--- config.mk ---
export PLATFORM = ihp-sg13g2
export DESIGN_NAME = dmem_port_arbiter
export DESIGN_NICKNAME = d
export VERILOG_FILES = /design/src/rtl/otter_arb_pkg.sv /design/src/rtl/dmem_arb_prio.sv /design/src/rtl/dmem_port_arbiter.sv
export SDC_FILE = /design/constraint.sdc
export NUM_CORES = 1
export LEC_CHECK = 0
export BUFFER_PORTS_ARGS = -buffer_cell sg13g2_buf_2
export CAP_MARGIN = 30
export CORE_ASPECT_RATIO = 0.6
export CORE_UTILIZATION = 43
export CTS_BUF_LIST = sg13g2_buf_2
export CTS_CLUSTER_SIZE = 4
export DETAILED_ROUTE_END_ITERATION = 8
export GPL_ROUTABILITY_DRIVEN = 0
export GPL_TIMING_DRIVEN = 0
export PLACE_DENSITY_LB_ADDON = 0.1
export SLEW_MARGIN = 20
export SYNTH_ARGS = -nofsm -noshare
export SYNTH_HDL_FRONTEND = slang
export SYNTH_SLANG_ARGS = --single-unit
--- constraint.sdc ---
create_clock -name clk -period 1.06 [get_ports clk]
set_input_delay 0.106 -clock clk [delete_from_list [all_inputs] [get_ports clk]]
set_output_delay 0.106 -clock clk [all_outputs]
set_load 0.02 [all_outputs]
--- src/rtl/otter_arb_pkg.sv ---
// Shared types for the data-memory port-2 arbiter.
//   arb_id_t   : identifies a requester (or nobody) for grant, ownership and
//                read-return routing.
//   MEM_SIZE_* : MEM_SIZE encodings carried through unchanged to the memory.
//   mem_req_t  : one access as presented to the memory (store flag, address,
//                store data, size, sign mode).
package otter_arb_pkg;

    typedef enum logic [1:0] {
        ARB_NONE = 2'd0,
        ARB_M0   = 2'd1,
        ARB_M1   = 2'd2
    } arb_id_t;

    localparam logic [1:0] MEM_SIZE_BYTE = 2'b00;
    localparam logic [1:0] MEM_SIZE_HALF = 2'b01;
    localparam logic [1:0] MEM_SIZE_WORD = 2'b10;

    localparam int ARB_ADDR_W = 32;
    localparam int ARB_DATA_W = 32;

    typedef struct packed {
        logic                  we;
        logic [ARB_ADDR_W-1:0] addr;
        logic [ARB_DATA_W-1:0] wdata;
        logic [1:0]            size;
        logic                  sign;
    } mem_req_t;

endpackage

--- src/rtl/dmem_arb_prio.sv ---
// Winner selection for the two memory requesters plus the M1 starvation
// counter.
//   clk, rst_n : clock, asynchronous active-low reset
//   m0_req     : M0 requesting this cycle
//   m1_req     : M1 requesting this cycle
//   m1_lock    : M1 asks to keep ownership across back-to-back accesses
//   owner      : requester granted in the previous cycle (ARB_NONE if idle)
//   winner     : requester granted this cycle (combinational)
module dmem_arb_prio
    import otter_arb_pkg::*;
#(
    parameter int STARVE_MAX = 4
) (
    input  logic    clk,
    input  logic    rst_n,
    input  logic    m0_req,
    input  logic    m1_req,
    input  logic    m1_lock,
    input  arb_id_t owner,
    output arb_id_t winner
);

    localparam int               CNT_W   = $clog2(STARVE_MAX + 1);
    localparam logic [CNT_W-1:0] CNT_MAX = CNT_W'(STARVE_MAX);

    logic [CNT_W-1:0] starve_d;
    logic [CNT_W-1:0] starve_q;

    // Lock only extends an ownership M1 already holds; it can never take the
    // port away from M0 or claim it from idle.
    always_comb begin
        winner = ARB_NONE;
        if (owner == ARB_M1 && m1_lock && m1_req) begin
            winner = ARB_M1;
        end else if (starve_q == CNT_MAX && m1_req) begin
            winner = ARB_M1;
        end else if (m0_req) begin
            winner = ARB_M0;
        end else if (m1_req) begin
            winner = ARB_M1;
        end
    end

    // Counts consecutive denied M1 cycles, saturating; any M1 grant or a
    // withdrawn M1 request starts the count over.
    always_comb begin
        starve_d = '0;
        if (m1_req && winner != ARB_M1) begin
            starve_d = (starve_q == CNT_MAX) ? starve_q : starve_q + CNT_W'(1);
        end
    end

    always_ff @(posedge clk or negedge rst_n) begin
        if (!rst_n) begin
            starve_q <= '0;
        end else begin
            starve_q <= starve_d;
        end
    end

endmodule

--- src/rtl/dmem_port_arbiter.sv ---
// Shares memory data port 2 between M0 (core load/store path) and M1
// (DMA / program loader). One access per cycle, granted combinationally;
// load data returns one cycle after its grant and is routed to the issuer.
//   clk, rst_n          : clock, asynchronous active-low reset
//   m0_* / m1_*         : req, we, addr, wdata, size, sign in; gnt, rvalid,
//                         rdata out; m1_lock holds M1 ownership for bursts
//   mem_rden2, mem_we2  : read / write strobes to the memory
//   mem_addr2, mem_din2,
//   mem_size, mem_sign  : access fields to the memory (held when idle)
//   mem_dout2           : memory read data, valid one cycle after mem_rden2
module dmem_port_arbiter
    import otter_arb_pkg::*;
#(
    parameter int ADDR_W     = 32,
    parameter int DATA_W     = 32,
    parameter int STARVE_MAX = 4
) (
    input  logic              clk,
    input  logic              rst_n,
    input  logic              m0_req,
    input  logic              m0_we,
    input  logic [ADDR_W-1:0] m0_addr,
    input  logic [DATA_W-1:0] m0_wdata,
    input  logic [1:0]        m0_size,
    input  logic              m0_sign,
    output logic              m0_gnt,
    output logic              m0_rvalid,
    output logic [DATA_W-1:0] m0_rdata,
    input  logic              m1_req,
    input  logic              m1_we,
    input  logic [ADDR_W-1:0] m1_addr,
    input  logic [DATA_W-1:0] m1_wdata,
    input  logic [1:0]        m1_size,
    input  logic              m1_sign,
    input  logic              m1_lock,
    output logic              m1_gnt,
    output logic              m1_rvalid,
    output logic [DATA_W-1:0] m1_rdata,
    output logic              mem_rden2,
    output logic              mem_we2,
    output logic [ADDR_W-1:0] mem_addr2,
    output logic [DATA_W-1:0] mem_din2,
    output logic [1:0]        mem_size,
    output logic              mem_sign,
    input  logic [DATA_W-1:0] mem_dout2
);

    arb_id_t  winner;
    arb_id_t  owner_d, owner_q;
    arb_id_t  rd_id_d, rd_id_q;
    logic     rd_pend_d, rd_pend_q;
    mem_req_t held_d, held_q;
    mem_req_t sel;
    logic     m0_req_g, m1_req_g;

    // Requests are masked while reset is asserted so no grant (and hence no
    // memory strobe) can escape during reset.
    assign m0_req_g = m0_req & rst_n;
    assign m1_req_g = m1_req & rst_n;

    dmem_arb_prio #(
        .STARVE_MAX (STARVE_MAX)
    ) u_prio (
        .clk     (clk),
        .rst_n   (rst_n),
        .m0_req  (m0_req_g),
        .m1_req  (m1_req_g),
        .m1_lock (m1_lock),
        .owner   (owner_q),
        .winner  (winner)
    );

    // Idle cycles replay the last granted fields so the memory-side address
    // and data buses never toggle without an access.
    always_comb begin
        sel = held_q;
        case (winner)
            ARB_M0: begin
                sel.we    = m0_we;
                sel.addr  = ARB_ADDR_W'(m0_addr);
                sel.wdata = ARB_DATA_W'(m0_wdata);
                sel.size  = m0_size;
                sel.sign  = m0_sign;
            end
            ARB_M1: begin
                sel.we    = m1_we;
                sel.addr  = ARB_ADDR_W'(m1_addr);
                sel.wdata = ARB_DATA_W'(m1_wdata);
                sel.size  = m1_size;
                sel.sign  = m1_sign;
            end
            default: ;
        endcase
    end

    always_comb begin
        m0_gnt    = (winner == ARB_M0);
        m1_gnt    = (winner == ARB_M1);
        mem_rden2 = (winner != ARB_NONE) && !sel.we;
        mem_we2   = (winner != ARB_NONE) && sel.we;
        mem_addr2 = sel.addr[ADDR_W-1:0];
        mem_din2  = sel.wdata[DATA_W-1:0];
        mem_size  = sel.size;
        mem_sign  = sel.sign;

        held_d    = sel;
        owner_d   = winner;
        rd_pend_d = mem_rden2;
        rd_id_d   = winner;
    end

    // Read data passes straight through from the memory to whichever
    // requester issued the load one cycle earlier; the other sees zero.
    always_comb begin
        m0_rvalid = rd_pend_q && (rd_id_q == ARB_M0);
        m1_rvalid = rd_pend_q && (rd_id_q == ARB_M1);
        m0_rdata  = m0_rvalid ? mem_dout2 : '0;
        m1_rdata  = m1_rvalid ? mem_dout2 : '0;
    end

    always_ff @(posedge clk or negedge rst_n) begin
        if (!rst_n) begin
            owner_q   <= ARB_NONE;
            rd_id_q   <= ARB_NONE;
            rd_pend_q <= 1'b0;
            held_q    <= '0;
        end else begin
            owner_q   <= owner_d;
            rd_id_q   <= rd_id_d;
            rd_pend_q <= rd_pend_d;
            held_q    <= held_d;
        end
    end

endmodule

==> metrics.md, run 1 <==
| Metric | Value |
|---|---|
| Outcome | `aborted with a tool error` |
| Stopped at | `5_1_grt` |
| Err | `[ERROR DPL-0038] Utilization greater than 100%, impossible to legalize` |
| Inst Count DP | `746` |
| Worst_ep grt | `mem_addr2[23]` |
| Distinct cell type count after synthesis | `18` |
| Post-synthesis sequential area ratio | `55.7%` |
| Synthesized flop and latch total | `73` |
| DP Area | `9590 um^2` |
| Final HPWL DP | `19000 um` |
| Area contributors post-synth | `dfrbpq_1, a22oi_1, o21ai_1, and2_1, inv_1` |
| Mapped Avg Cell Area | `16.2 um^2` |
| Yosys top cell by area | `dfrbpq_1` |
| Clock Path Buffers | `2` |
| Rows | `24` |
| Worst_ep kind | `primary output` |
| Largest net degree at the start of global routing | `17` |
| TritonCTS buffer count | `17` |
| Syn Nets | `570` |
| Area share of the leading cell type in the synthesized netlist | `55.7%` |
| CTS root buf | `buf_2` |
| Synth warnings | `1` |
| CTS H-tree lvls | `4` |
| Post-Synthesis Cells | `397` |
| IO Pins | `310` |
| Initial core utilization | `45.0%` |
| Die width | `193 um` |
| CTS Sinks | `73` |
| Die Ht | `130 um` |
| Synthesized area | `~6400 um^2` |
| IO Port Bufs | `309` |
synthesized netlist by cell type:
cell type  instances
nor2b_2            1
nor2b_1            2
and2_1            66
a221oi_1           3
xnor2_1            1
nor3_1             3
buf_2             15
dfrbpq_1          73
xor2_1             1
or2_1              1
buf_1             12
buf_8              3
buf_4              1
nor2_1             2
nand2_1            6
inv_1             70
o21ai_1           69
a22oi_1           68
through the flow:
stage | util, % | setup WS (ps)
2_1_floorplan | - | -65.3
3_3_place_gp | 65.1 | -979
3_5_place_dp | 67.1 | -890
4_1_cts | 96.2 | -590
timing repair:
action | CTS
hold buffers | 75
setup buffers | 140
setup endpoints to repair | 203
endpoints found under the hold margin | 45
resized for setup | 167
pin swaps | 95
cells by family after synthesis:
group / after synthesis / synth area share (%)
AO/OA/AOI/OAI: 140 / 21.9
buffers and inverters: 101 / 10.7
AND/OR/NAND/NOR: 81 / 11.3
flip-flops: 73 / 55.7
XOR/XNOR: 2 / 0.452
==> inputs of run 2 (changes only) <==
- CORE_ASPECT_RATIO: 0.6 -> not set
- CORE_UTILIZATION: 43 -> 40
- CTS_BUF_LIST: sg13g2_buf_2 -> not set
- CTS_CLUSTER_SIZE: 4 -> not set
- PLACE_DENSITY_LB_ADDON: 0.1 -> 0.15
==> run 2 against run 1 <==
Effect of this change: the flow now finishes, with violations (fanout limit, setup timing); synthesized cell count unchanged; synthesized area unchanged.
==> metrics.md, run 2 <==
| Metric | Value |
|---|---|
| Outcome | `complete, but fails checks` |
| Failing checks | `fanout limit, setup timing` |
| Area contributors post-synth | `dfrbpq_1, a22oi_1, o21ai_1, and2_1, inv_1` |
| Biggest regs | `held_q x67, u_prio.starve_q x3, rd_id_q x2` |
| Total track usage | `14.7%` |
| Tap cells | `0` |
| Remaining DRCs | `0` |
| Max Freq | `584 MHz` |
| Commonest cells in the netlist | `dfrbpq_1, inv_1, o21ai_1, a22oi_1, and2_1` |
| Vias/cell | `6.19` |
| First-pass GRT wire length | `42100 um` |
| Total vias in the final route | `5772` |
| Area share of the leading cell type in the synthesized netlist | `55.7% (unchanged)` |
| Net load switching power | `1920 uW` |
| CTS H-tree lvls | `4 (unchanged)` |
| Clock slew at reported path FFs | `30 ps` |
| Initial core utilization | `40.8% (-4.2 points)` |
| Pre-CTS WS | `-994 ps (-103 ps)` |
| GR Overflow Total | `0` |
| Worst Tran Pin Value | `288 ps` |
| R2R Path End | `held_q[57]` |
| Startpoint Class | `flop` |
| Final HPWL DP | `18400 um (-3.4%)` |
| Distinct cell type count after synthesis | `18 (unchanged)` |
| Yosys top cell by area | `dfrbpq_1` |
| Largest net degree at the start of global routing | `17` |
| TritonCTS clock tree | `done` |
| Vias in the first global route | `5182` |
| RSZ-0062 raised after global routing | `true` |
| R2R setup slack | `-350 ps` |
| Final Cycle Share | `161%` |
| Clock Path Buffers | `2 (unchanged)` |
| Die width | `162 um (-16%)` |
| Post-route minimum period | `around 1700 ps` |
| Worst Min Path Start | `m1_wdata[29]` |
| Share of cells above drive strength 1 | `46.7%` |
| Rows | `33 (+38%)` |
| FF-to-FF path depth | `11` |
| Critical Path Sink Type | `output pin` |
| Reg-to-reg critical path startpoint | `u_prio.starve_q[0]` |
| Fin cells | `about 930` |
| Metal3 WL post-DR | `~13000 um` |
| Die area | `26200 um^2` |
| Lkg Pwr | `0.321 uW` |
| Final hold viol count | `0` |
| Sequential power share | `51.1%` |
| Synth Flop Type | `dfrbpq_1` |
| Post-synthesis sequential area ratio | `55.7% (unchanged)` |
| Pins over their fanout limit | `1` |
| Slew Limit Fails | `0` |
| Synth warnings | `1 (unchanged)` |
| Maxcap violations | `0` |
| TritonCTS buffer count | `17 (unchanged)` |
| Net count, final | `between 1000 and 1500` |
| DP Area | `9590 um^2 (about the same)` |
| Hold path depth | `4` |
| Routed Metal4 length | `3980 um` |
| Initial antenna violation count | `0` |
| Design Area, Final | `roughly 14000 um^2` |
| Final WL | `34800 um` |
| Clock power share | `24.3%` |
| IO Pins | `310 (unchanged)` |
| Final WS setup | `-652 ps` |
| Die Ht | `162 um (+25%)` |
| Worst hold slack | `between 30 and 40 ps` |
| Critical path arrival | `1610 ps` |
| Avg WL per Cell | `between 30 and 40 um` |
| Top fanout value on the critical path | `8` |
| Slew headroom | `between 80% and 90%` |
| Synthesized area | `6430 um^2 (unchanged)` |
| Post-Synthesis Cells | `397 (unchanged)` |
| Most frequent cells in the layout | `buf_2, buf_8, inv_1` |
| Antenna diodes | `0` |
| Syn-to-layout area delta | `123%` |
| P_int | `6310 uW` |
| Worst hold endpoint | `held_q[32]` |
| CTS root buf | `buf_4` |
| Sw Share | `23.3%` |
| PwrDens | `573 nW/um^2` |
| Hold Path Class | `input pin to flop` |
| VDD IR max | `10400 uV` |
| Sequential Area | `3580 um^2` |
| Fill cells | `364` |
| CP required | `950 ps` |
| Final setup fails | `205` |
| Inst Count DP | `747 (+0.13%)` |
| Most common cell after layout, fill and taps aside | `buf_2` |
| Core ar. | `15700 um^2` |
| Synthesized flop and latch total | `73 (unchanged)` |
| CTS Sinks | `73 (unchanged)` |
| Clock latency at the later pin of the worst-skew pair | `330 ps` |
| Cell with the most instances after synthesis | `dfrbpq_1` |
| Clk_skew | `6.19 ps` |
| Syn Nets | `570 (unchanged)` |
| DR pass1 iterations | `5` |
| ANT nets after route | `0` |
| Number of flip-flops in the largest register | `67` |
| Mapped Avg Cell Area | `16.2 um^2 (unchanged)` |
| IO Port Bufs | `309 (unchanged)` |
| Reg with most FFs | `held_q` |
| Starting DRC count in detailed routing | `637` |
| Combinational share of power | `approximately a quarter` |
| Crit path kind | `flop to output pin` |
| DRT Metal2 WL | `18200 um` |
| Multi-input combinational cell area | `2200 um^2` |
-- run 2: worst max path at each step --
stage / slack [ps] / startpoint / to / cells past startpoint
4_1_cts: -560 / rd_id_q[1] / mem_addr2[13] / 10
6_report: -650 / u_prio.starve_q[0] / mem_din2[26] / 10
5_1_grt: -770 / rd_id_q[1] / mem_din2[6] / 9
3_3_place_gp: -950 / rst_n / mem_addr2[31] / 8
3_5_place_dp: -990 / rst_n / mem_addr2[23] / 13
2_1_floorplan: -70 / rd_id_q[1] / held_q[57] / 7
-- run 2: metal layers --
metal	vias to the layer above	GRT usage [%]	share of wire, %
Metal1	2456	-	-
Metal2	2804	41.1	52
Metal3	500	19.1	36
Metal4	12	1.39	11
Metal5	-	0	0.19
-- run 2: cell families (layout without fill, tap and decap cells) --
family                    count (synthesis)  in the layout  synth area share, %
AOI/OAI and AO/OA                       140            140                 21.9
buffers and inverters                   101            637                 10.7
xor gates and xnor gates                  2              2                0.452
DFF                                      73             73                 55.7
and+or+nand+nor                          81             81                 11.3
-- run 2: area by class of cell --
cell class / instances / share of cell area [%]
repair buffers: 522 / 51.1
clock buffers: 17 / 2.73
multi-input cells: 223 / 15.3
flip-flops and latches: 73 / 25.0
clock inverters: 7 / 0.265
plain buffers: 21 / 2.96
inverters: 70 / 2.69
-- run 2: timing repair --
action	in CTS	in global routing
resized for setup	152	121
setup buffers	99	81
pin swaps	85	75
cloned	0	0
hold buffers	71	3
endpoints found under the hold margin	41	3
setup endpoints to repair	206	207
-- run 2: worst max-delay path: stages (launching register included) --
cell	delay, ps
dfrbpq_2	210
nor2_1	120
a221oi_1	100
or2_1	140
buf_8	100
buf_4	80
buf_8	80
buf_16	70
buf_16	70
o21ai_1	150
buf_2	150
-- run 2: power groups by stage --
stage,sequential [uW],combinational [uW],clock [uW]
final,4200,2020,2000
after global routing,4220,2130,2130
after CTS,4180,1760,1950
after detailed placement,4210,1250,0
after global placement,4210,1190,0
after floorplan,4190,579,0
-- run 2: through the flow --
| stage | setup TNS, ps | power [uW] | util, % |
|---|---|---|---|
| 2_1_floorplan | -2610 | 4770 | - |
| 3_3_place_gp | -138580 | 5400 | 59.0 |
| 3_5_place_dp | -100630 | 5460 | 60.9 |
| 4_1_cts | -55070 | 7890 | 85.3 |
| 5_1_grt | -90690 | 8470 | 91.2 |
| 6_report | -72360 | 8230 | 91.2 |
No activity file was read; power rests on OpenSTA's default activity.
==> inputs of run 3 (changes only) <==
- ABC_AREA: not set -> 1
==> run 3 against run 2 <==
Effect of this change: design area decreased by 4.4%; critical endpoint is now mem_addr2[19]; largest power group unchanged; hold slack got worse by 18 ps; the run still ends with fanout limit, setup timing unresolved; maximum frequency rose by 10%; global-route usage fell by 1.6 points; largest cell class unchanged.
==> metrics.md, run 3 <==
| Metric | Value |
|---|---|
| Outcome | `complete, but fails checks` |
| Failing checks | `fanout limit, setup timing` |
| Antenna diodes | `0 (unchanged)` |
| Vias in the first global route | `5454 (+5.2%)` |
| Yosys top cell by area | `dfrbpq_1` |
| Top fanout value on the critical path | `8 (unchanged)` |
| Syn Nets | `676 (+19%)` |
| Slew Limit Fails | `0 (unchanged)` |
| Final WS setup | `-494 ps (+158 ps)` |
| Hold Path Class | `input pin to flop` |
| Cell with the most instances after synthesis | `nand2_1` |
| TritonCTS clock tree | `done` |
| Area share of the leading cell type in the synthesized netlist | `51.2% (-4.4 points)` |
| Rows | `34 (+3.0%)` |
| IO Port Bufs | `309 (unchanged)` |
| Most common cell after layout, fill and taps aside | `buf_2` |
| Initial antenna violation count | `0 (unchanged)` |
| Die width | `167 um (+3.3%)` |
| VDD IR max | `14000 uV (+35%)` |
| Synthesized area | `6980 um^2 (+8.6%)` |
| Clock Path Buffers | `2 (unchanged)` |
| Tap cells | `0 (unchanged)` |
| Pins over their fanout limit | `1 (unchanged)` |
| CTS Sinks | `73 (unchanged)` |
| TritonCTS buffer count | `17 (unchanged)` |
| Maxcap violations | `0 (unchanged)` |
| Lkg Pwr | `0.364 uW (+13%)` |
| Max Freq | `644 MHz (+10%)` |
| Synthesized flop and latch total | `73 (unchanged)` |
| Total track usage | `13.1% (-1.6 points)` |
| Distinct cell type count after synthesis | `18 (unchanged)` |
| Final setup fails | `201 (-2.0%)` |
| Largest net degree at the start of global routing | `17 (unchanged)` |
| PwrDens | `591 nW/um^2 (+3.1%)` |
| CTS H-tree lvls | `4 (unchanged)` |
| Pwr Total | `8110 uW (-1.4%)` |
| Share of cells above drive strength 1 | `47.7% (+1.0 points)` |
| Initial core utilization | `41.3% (+0.47 points)` |
| Number of flip-flops in the largest register | `67 (unchanged)` |
| CTS root buf | `buf_4` |
| Most frequent cells in the layout | `buf_2, nand3_1, buf_1` |
| Die Ht | `167 um (+3.3%)` |
| Commonest cells in the netlist | `nand2_1, nand3_1, dfrbpq_1, nor2_1, inv_1` |
| Clock latency at the later pin of the worst-skew pair | `330 ps (about the same)` |
| Avg WL per Cell | `28.4 um (-24%)` |
| Starting DRC count in detailed routing | `310 (-51%)` |
| Total vias in the final route | `5405 (-6.4%)` |
| Final Cycle Share | `147% (-15 points)` |
| Clk_skew | `6.80 ps (+0.617 ps)` |
| DR pass1 iterations | `4 (-1)` |
| Area contributors post-synth | `dfrbpq_1, nand3_1, nand2_1, nor2_1, inv_1` |
| Post-synthesis sequential area ratio | `51.2% (-4.4 points)` |
| Clock slew at reported path FFs | `30 ps (about the same)` |
| Synth Flop Type | `dfrbpq_1` |
| Critical Path Sink Type | `output pin` |
| Worst hold slack | `15.4 ps (-17.6 ps)` |
| Net count, final | `1186 (+7.7%)` |
| RSZ-0062 raised after global routing | `true` |
| Final HPWL DP | `20100 um (+9.1%)` |
| Final WL | `28900 um (-17%)` |
| Crit path kind | `flop to output pin` |
| Post-Synthesis Cells | `503 (+27%)` |
| Final hold viol count | `0 (unchanged)` |
| GR Overflow Total | `0 (unchanged)` |
| Post-route minimum period | `1550 ps (-158 ps)` |
| CP required | `950 ps (about the same)` |
| Remaining DRCs | `0 (unchanged)` |
| Pre-CTS WS | `-825 ps (+168 ps)` |
| Die area | `27900 um^2 (+6.7%)` |
| Syn-to-layout area delta | `96.7%` |
| Startpoint Class | `flop` |
| Slew headroom | `90.1% (+1.6 points)` |
| Synth warnings | `1 (unchanged)` |
| First-pass GRT wire length | `41000 um (-2.7%)` |
| Reg with most FFs | `held_q` |
| Mapped Avg Cell Area | `13.9 um^2 (-14%)` |
| Worst Tran Pin Value | `248 ps (-40.1 ps)` |
| Vias/cell | `5.31 (-14%)` |
| Core ar. | `16900 um^2 (+7.3%)` |
| Critical path arrival | `1450 ps (-160 ps)` |
| IO Pins | `310 (unchanged)` |
| Biggest regs | `held_q x67, u_prio.starve_q x3, rd_id_q x2` |
| ANT nets after route | `0 (unchanged)` |
run 3: changes by cell type after synthesis, moves of 3 or more:
| cell | previous run | this run |
|---|---|---|
| o21ai_1 | 69 | 0 |
| a221oi_1 | 3 | 0 |
| nor2_1 | 2 | 66 |
| nand3_1 | 0 | 139 |
| buf_2 | 15 | 11 |
| inv_1 | 70 | 38 |
| a22oi_1 | 68 | 0 |
| and2_1 | 66 | 1 |
| buf_1 | 12 | 21 |
| nand2_1 | 6 | 141 |
run 3: final timing paths:
check / startpoint / to / slack [ps] / cells past startpoint
worst max-delay path: rd_id_q[0] / mem_addr2[19] / -490 / 11
worst min-delay path: m1_addr[13] / held_q[48] / 20 / 3
worst max register to register: rd_id_q[0] / held_q[26] / -360 / 14
worst min register to register: held_q[48] / held_q[48] / 340 / 2
max in group asynchronous: rst_n / held_q[17] / 170 / 4
min in group asynchronous: rst_n / held_q[43] / 50 / 1
run 3: layout make-up:
cell class / count / area, um^2
flip-flops and latches: 73 / 3580
multi-input cells: 355 / 3140
fillers: 630 / 3180
clock buffers: 17 / 392
repair buffers: 492 / 5610
plain buffers: 35 / 733
clock inverters: 7 / 38.1
inverters: 39 / 234
run 3: cells by family after synthesis:
logic type	share of synthesized area [%]
AOI/OAI and AO/OA	0.208
xor gates and xnor gates	0.208
buffers and inverters	7.77
DFF	51.2
and+or+nand+nor	40.6
run 3: timing repair:
action,CTS,global route
setup endpoints to repair,201,202
pin swaps,25,18
hold buffers,41,2
endpoints found under the hold margin,36,2
setup buffers,122,74
resized for setup,144,100
run 3: power breakdown:
group / total [uW] / internal (uW) / switching (uW)
Combinational: 1970 / 1020 / 952
Sequential: 4170 / 4110 / 61.6
Clock: 1960 / 1160 / 806
run 3: worst max-delay path, stage by stage (launching register included):
cell	delay (ps)
dfrbpq_2	190
inv_2	30
nand3_1	140
nand2_2	80
a21oi_2	110
buf_8	110
buf_16	70
buf_16	70
buf_16	70
nand2_2	30
nand3_1	90
buf_2	130
run 3: routing by layer:
layer / wire (um) / vias to the layer above / GRT usage (%) / share of wire [%]
Metal1: - / 2699 / - / -
Metal2: 16200 / 2524 / 35.9 / 56
Metal3: 11300 / 182 / 18.1 / 39
Metal4: 1370 / 0 / 0.867 / 4.7
Metal5: 0 / - / 0 / 0
run 3: per-stage QoR:
step	area [um^2]	std cells	utilization [%]	TNS [ps]
floorplan	6980	503	-	0
global placement	9780	812	57.9	-143560
detailed placement	10100	861	60.0	-77400
CTS	13200	1036	77.9	-41710
global route	13700	1018	81.2	-64900
finish	13700	1018	81.2	-46760
==> inputs of run 4 (changes only) <==
- CELL_PAD_IN_SITES_DETAIL_PLACEMENT: not set -> 1
- CELL_PAD_IN_SITES_GLOBAL_PLACEMENT: not set -> 2
- CORE_UTILIZATION: 40 -> 23
==> run 4 against run 3 <==
Effect of this change: the run still ends with fanout limit, setup timing unresolved; via count fell by 5.9%; combinational power shrank 2%; critical path depth is the same; clock-buffer cell count stayed put; sequential cell count did not move; routed wire length rose by 6.4%; critical path type unchanged; critical endpoint is now mem_addr2[15]; largest cell class unchanged; largest power group unchanged.
==> metrics.md, run 4 (synthesis results as in run 3) <==
| Metric | Value |
|---|---|
| Clock slew at reported path FFs | `30 ps (about the same)` |
| CTS root buf | `buf_8` |
| Total vias in the final route | `5088 (-5.9%)` |
| Slew headroom | `90.1% (about the same)` |
| Share of cells above drive strength 1 | `49.4% (+1.7 points)` |
| Hold Path Class | `input pin to flop` |
| Routed Metal4 length | `257 um (-81%)` |
| Antenna diodes | `0 (unchanged)` |
| Core ar. | `29600 um^2 (+75%)` |
| TritonCTS clock tree | `done` |
| Maxcap violations | `0 (unchanged)` |
| Number of flip-flops in the largest register | `67 (unchanged)` |
| Reg with most FFs | `held_q` |
| Die area | `43800 um^2 (+57%)` |
| TritonCTS buffer count | `17 (unchanged)` |
| Pins over their fanout limit | `1 (unchanged)` |
| Tap cells | `0 (unchanged)` |
| Most common cell after layout, fill and taps aside | `buf_2` |
| Final Cycle Share | `146% (-0.56 points)` |
| Failing checks | `fanout limit, setup timing` |
| Fin cells | `994 (-2.4%)` |
| Outcome | `complete, but fails checks` |
| Net count, final | `1162 (-2.0%)` |
| Critical path arrival | `1440 ps (about the same)` |
| Final WL | `30700 um (+6.4%)` |
| Final HPWL DP | `23900 um (+19%)` |
| CP required | `950 ps (about the same)` |
| Startpoint Class | `flop` |
| Critical Path Sink Type | `output pin` |
| IO Port Bufs | `309 (unchanged)` |
| Max Freq | `646 MHz (+0.39%)` |
| Vias/cell | `5.12 (-3.6%)` |
| Largest net degree at the start of global routing | `17 (unchanged)` |
| Final setup TNS | `-50670 ps (-3910 ps)` |
| Post-route minimum period | `1550 ps (-5.97 ps)` |
| Most frequent cells in the layout | `buf_2, nand3_1, buf_1` |
| Crit-path cells | `inv_2, nand3_1, nand2_2, a21oi_2, buf_8, buf_16, buf_8, buf_16, nand2_1, nand3_1, buf_2` |
| Crit path kind | `flop to output pin` |
| Final setup fails | `202 (+0.50%)` |
| Initial antenna violation count | `0 (unchanged)` |
| GR Overflow Total | `0 (unchanged)` |
| Final hold viol count | `0 (unchanged)` |
| DR pass1 iterations | `4 (unchanged)` |
| Worst Tran Pin Value | `248 ps (+0.0198 ps)` |
| Avg WL per Cell | `30.9 um (+8.9%)` |
| Final WS setup | `-488 ps (+5.97 ps)` |
| DRT Metal2 WL | `16100 um (-0.91%)` |
| Inst Count DP | `860 (-0.12%)` |
| CP max stage cell | `dfrbpq_1` |
| Biggest regs | `held_q x67, u_prio.starve_q x3, rd_id_q x2` |
| Remaining DRCs | `0 (unchanged)` |
| IO Pins | `310 (unchanged)` |
| Syn-to-layout area delta | `99.5%` |
| Fill cells | `2087 (+230%)` |
| Die Ht | `209 um (+25%)` |
| Starting DRC count in detailed routing | `223 (-28%)` |
| Die width | `209 um (+25%)` |
| CTS H-tree lvls | `4 (unchanged)` |
| Vias in the first global route | `5708 (+4.7%)` |
| CTS Sinks | `73 (unchanged)` |
| Rows | `45 (+32%)` |
| First-pass GRT wire length | `43800 um (+6.9%)` |
| Slew Limit Fails | `0 (unchanged)` |
| Clk_skew | `6.00 ps (-0.804 ps)` |
| Clock latency at the later pin of the worst-skew pair | `300 ps (-30 ps)` |
| Crit-path max cell delay | `180 ps (about the same)` |
| Lkg Pwr | `1.02 uW (+180%)` |
| ANT nets after route | `0 (unchanged)` |
| VDD IR max | `8110 uV (-42%)` |
| RSZ-0062 raised after global routing | `true` |
| Initial core utilization | `23.6% (-18 points)` |
| Total track usage | `9.01% (-4.1 points)` |
| Top fanout value on the critical path | `8 (unchanged)` |
| Metal3 WL post-DR | `14400 um (+27%)` |
| Pre-CTS WS | `-1570 ps (-744 ps)` |
| Pwr Total | `9400 uW (+16%)` |
| Clock Path Buffers | `2 (unchanged)` |
| PwrDens | `675 nW/um^2 (+14%)` |
-- run 4: changes by cell type in the layout (fill, tap and decap cells not counted), moves of 7 or more --
| cell | before | now |
|---|---|---|
| nor2_2 | 34 | 27 |
| buf_16 | 28 | 45 |
| dlygate4sd3_1 | 43 | 24 |
| nand2_2 | 43 | 55 |
| nand2_1 | 99 | 87 |
| nor2_1 | 33 | 40 |
| buf_2 | 323 | 313 |
-- run 4: area by class of cell --
type | instances | area (um^2) | area share, %
inverters | 39 | 220 | 1.58
clock buffers | 17 | 749 | 5.38
clock inverters | 7 | 38.1 | 0.274
flip-flops and latches | 73 | 3580 | 25.7
plain buffers | 34 | 697 | 5.00
repair buffers | 469 | 5480 | 39.3
multi-input cells | 355 | 3170 | 22.7
-- run 4: final timing paths --
kind                                     from            endpoint  slack [ps]  cells after the start
hold reg to reg            u_prio.starve_q[0]  u_prio.starve_q[0]         270                      1
min in group asynchronous               rst_n          held_q[66]          40                      1
max in group asynchronous               rst_n           held_q[6]         210                      4
setup / recovery                   rd_id_q[0]       mem_addr2[15]        -490                     11
hold / removal                    m0_wdata[3]           held_q[6]          20                      3
setup reg to reg                   rd_id_q[0]          held_q[21]        -460                     15
-- run 4: report_power, final --
group | internal (uW) | switching [uW]
sequential | 4120 | 55.2
clock | 2280 | 1020
combinational | 986 | 947
total | 7380 | 2020
-- run 4: what timing repair did --
item / 4_1_cts / 5_1_grt
endpoints found under the hold margin: 15 / 9
setup buffers: 123 / 56
hold buffers: 15 / 9
pin swaps: 12 / 16
resized for setup: 165 / 100
gates cloned: 0 / 0
setup endpoints to repair: 214 / 207
-- run 4: stage by stage --
step           hold slack, ps  utilization (%)  area [um^2]
2_1_floorplan             203                -         6980
3_3_place_gp              261             33.1         9780
3_5_place_dp              273             34.3        10100
4_1_cts                 0.442             44.8        13200
5_1_grt                  8.80             47.1        13900
6_report                 22.0             47.1        13900
-- run 4: layer usage --
layer	global-route usage (%)	part of all wire [%]
Metal4	0.241	0.84
Metal2	21.4	52
Metal3	15.1	47
Metal5	0	0
-- run 4: worst max-delay path, delay by kind of cell (launching register included) --
kind | cells | cell delay, ps
buffers and inverters | 6 | 490
and+or+nand+nor | 4 | 360
DFF | 1 | 180
AOI/OAI and AO/OA | 1 | 110
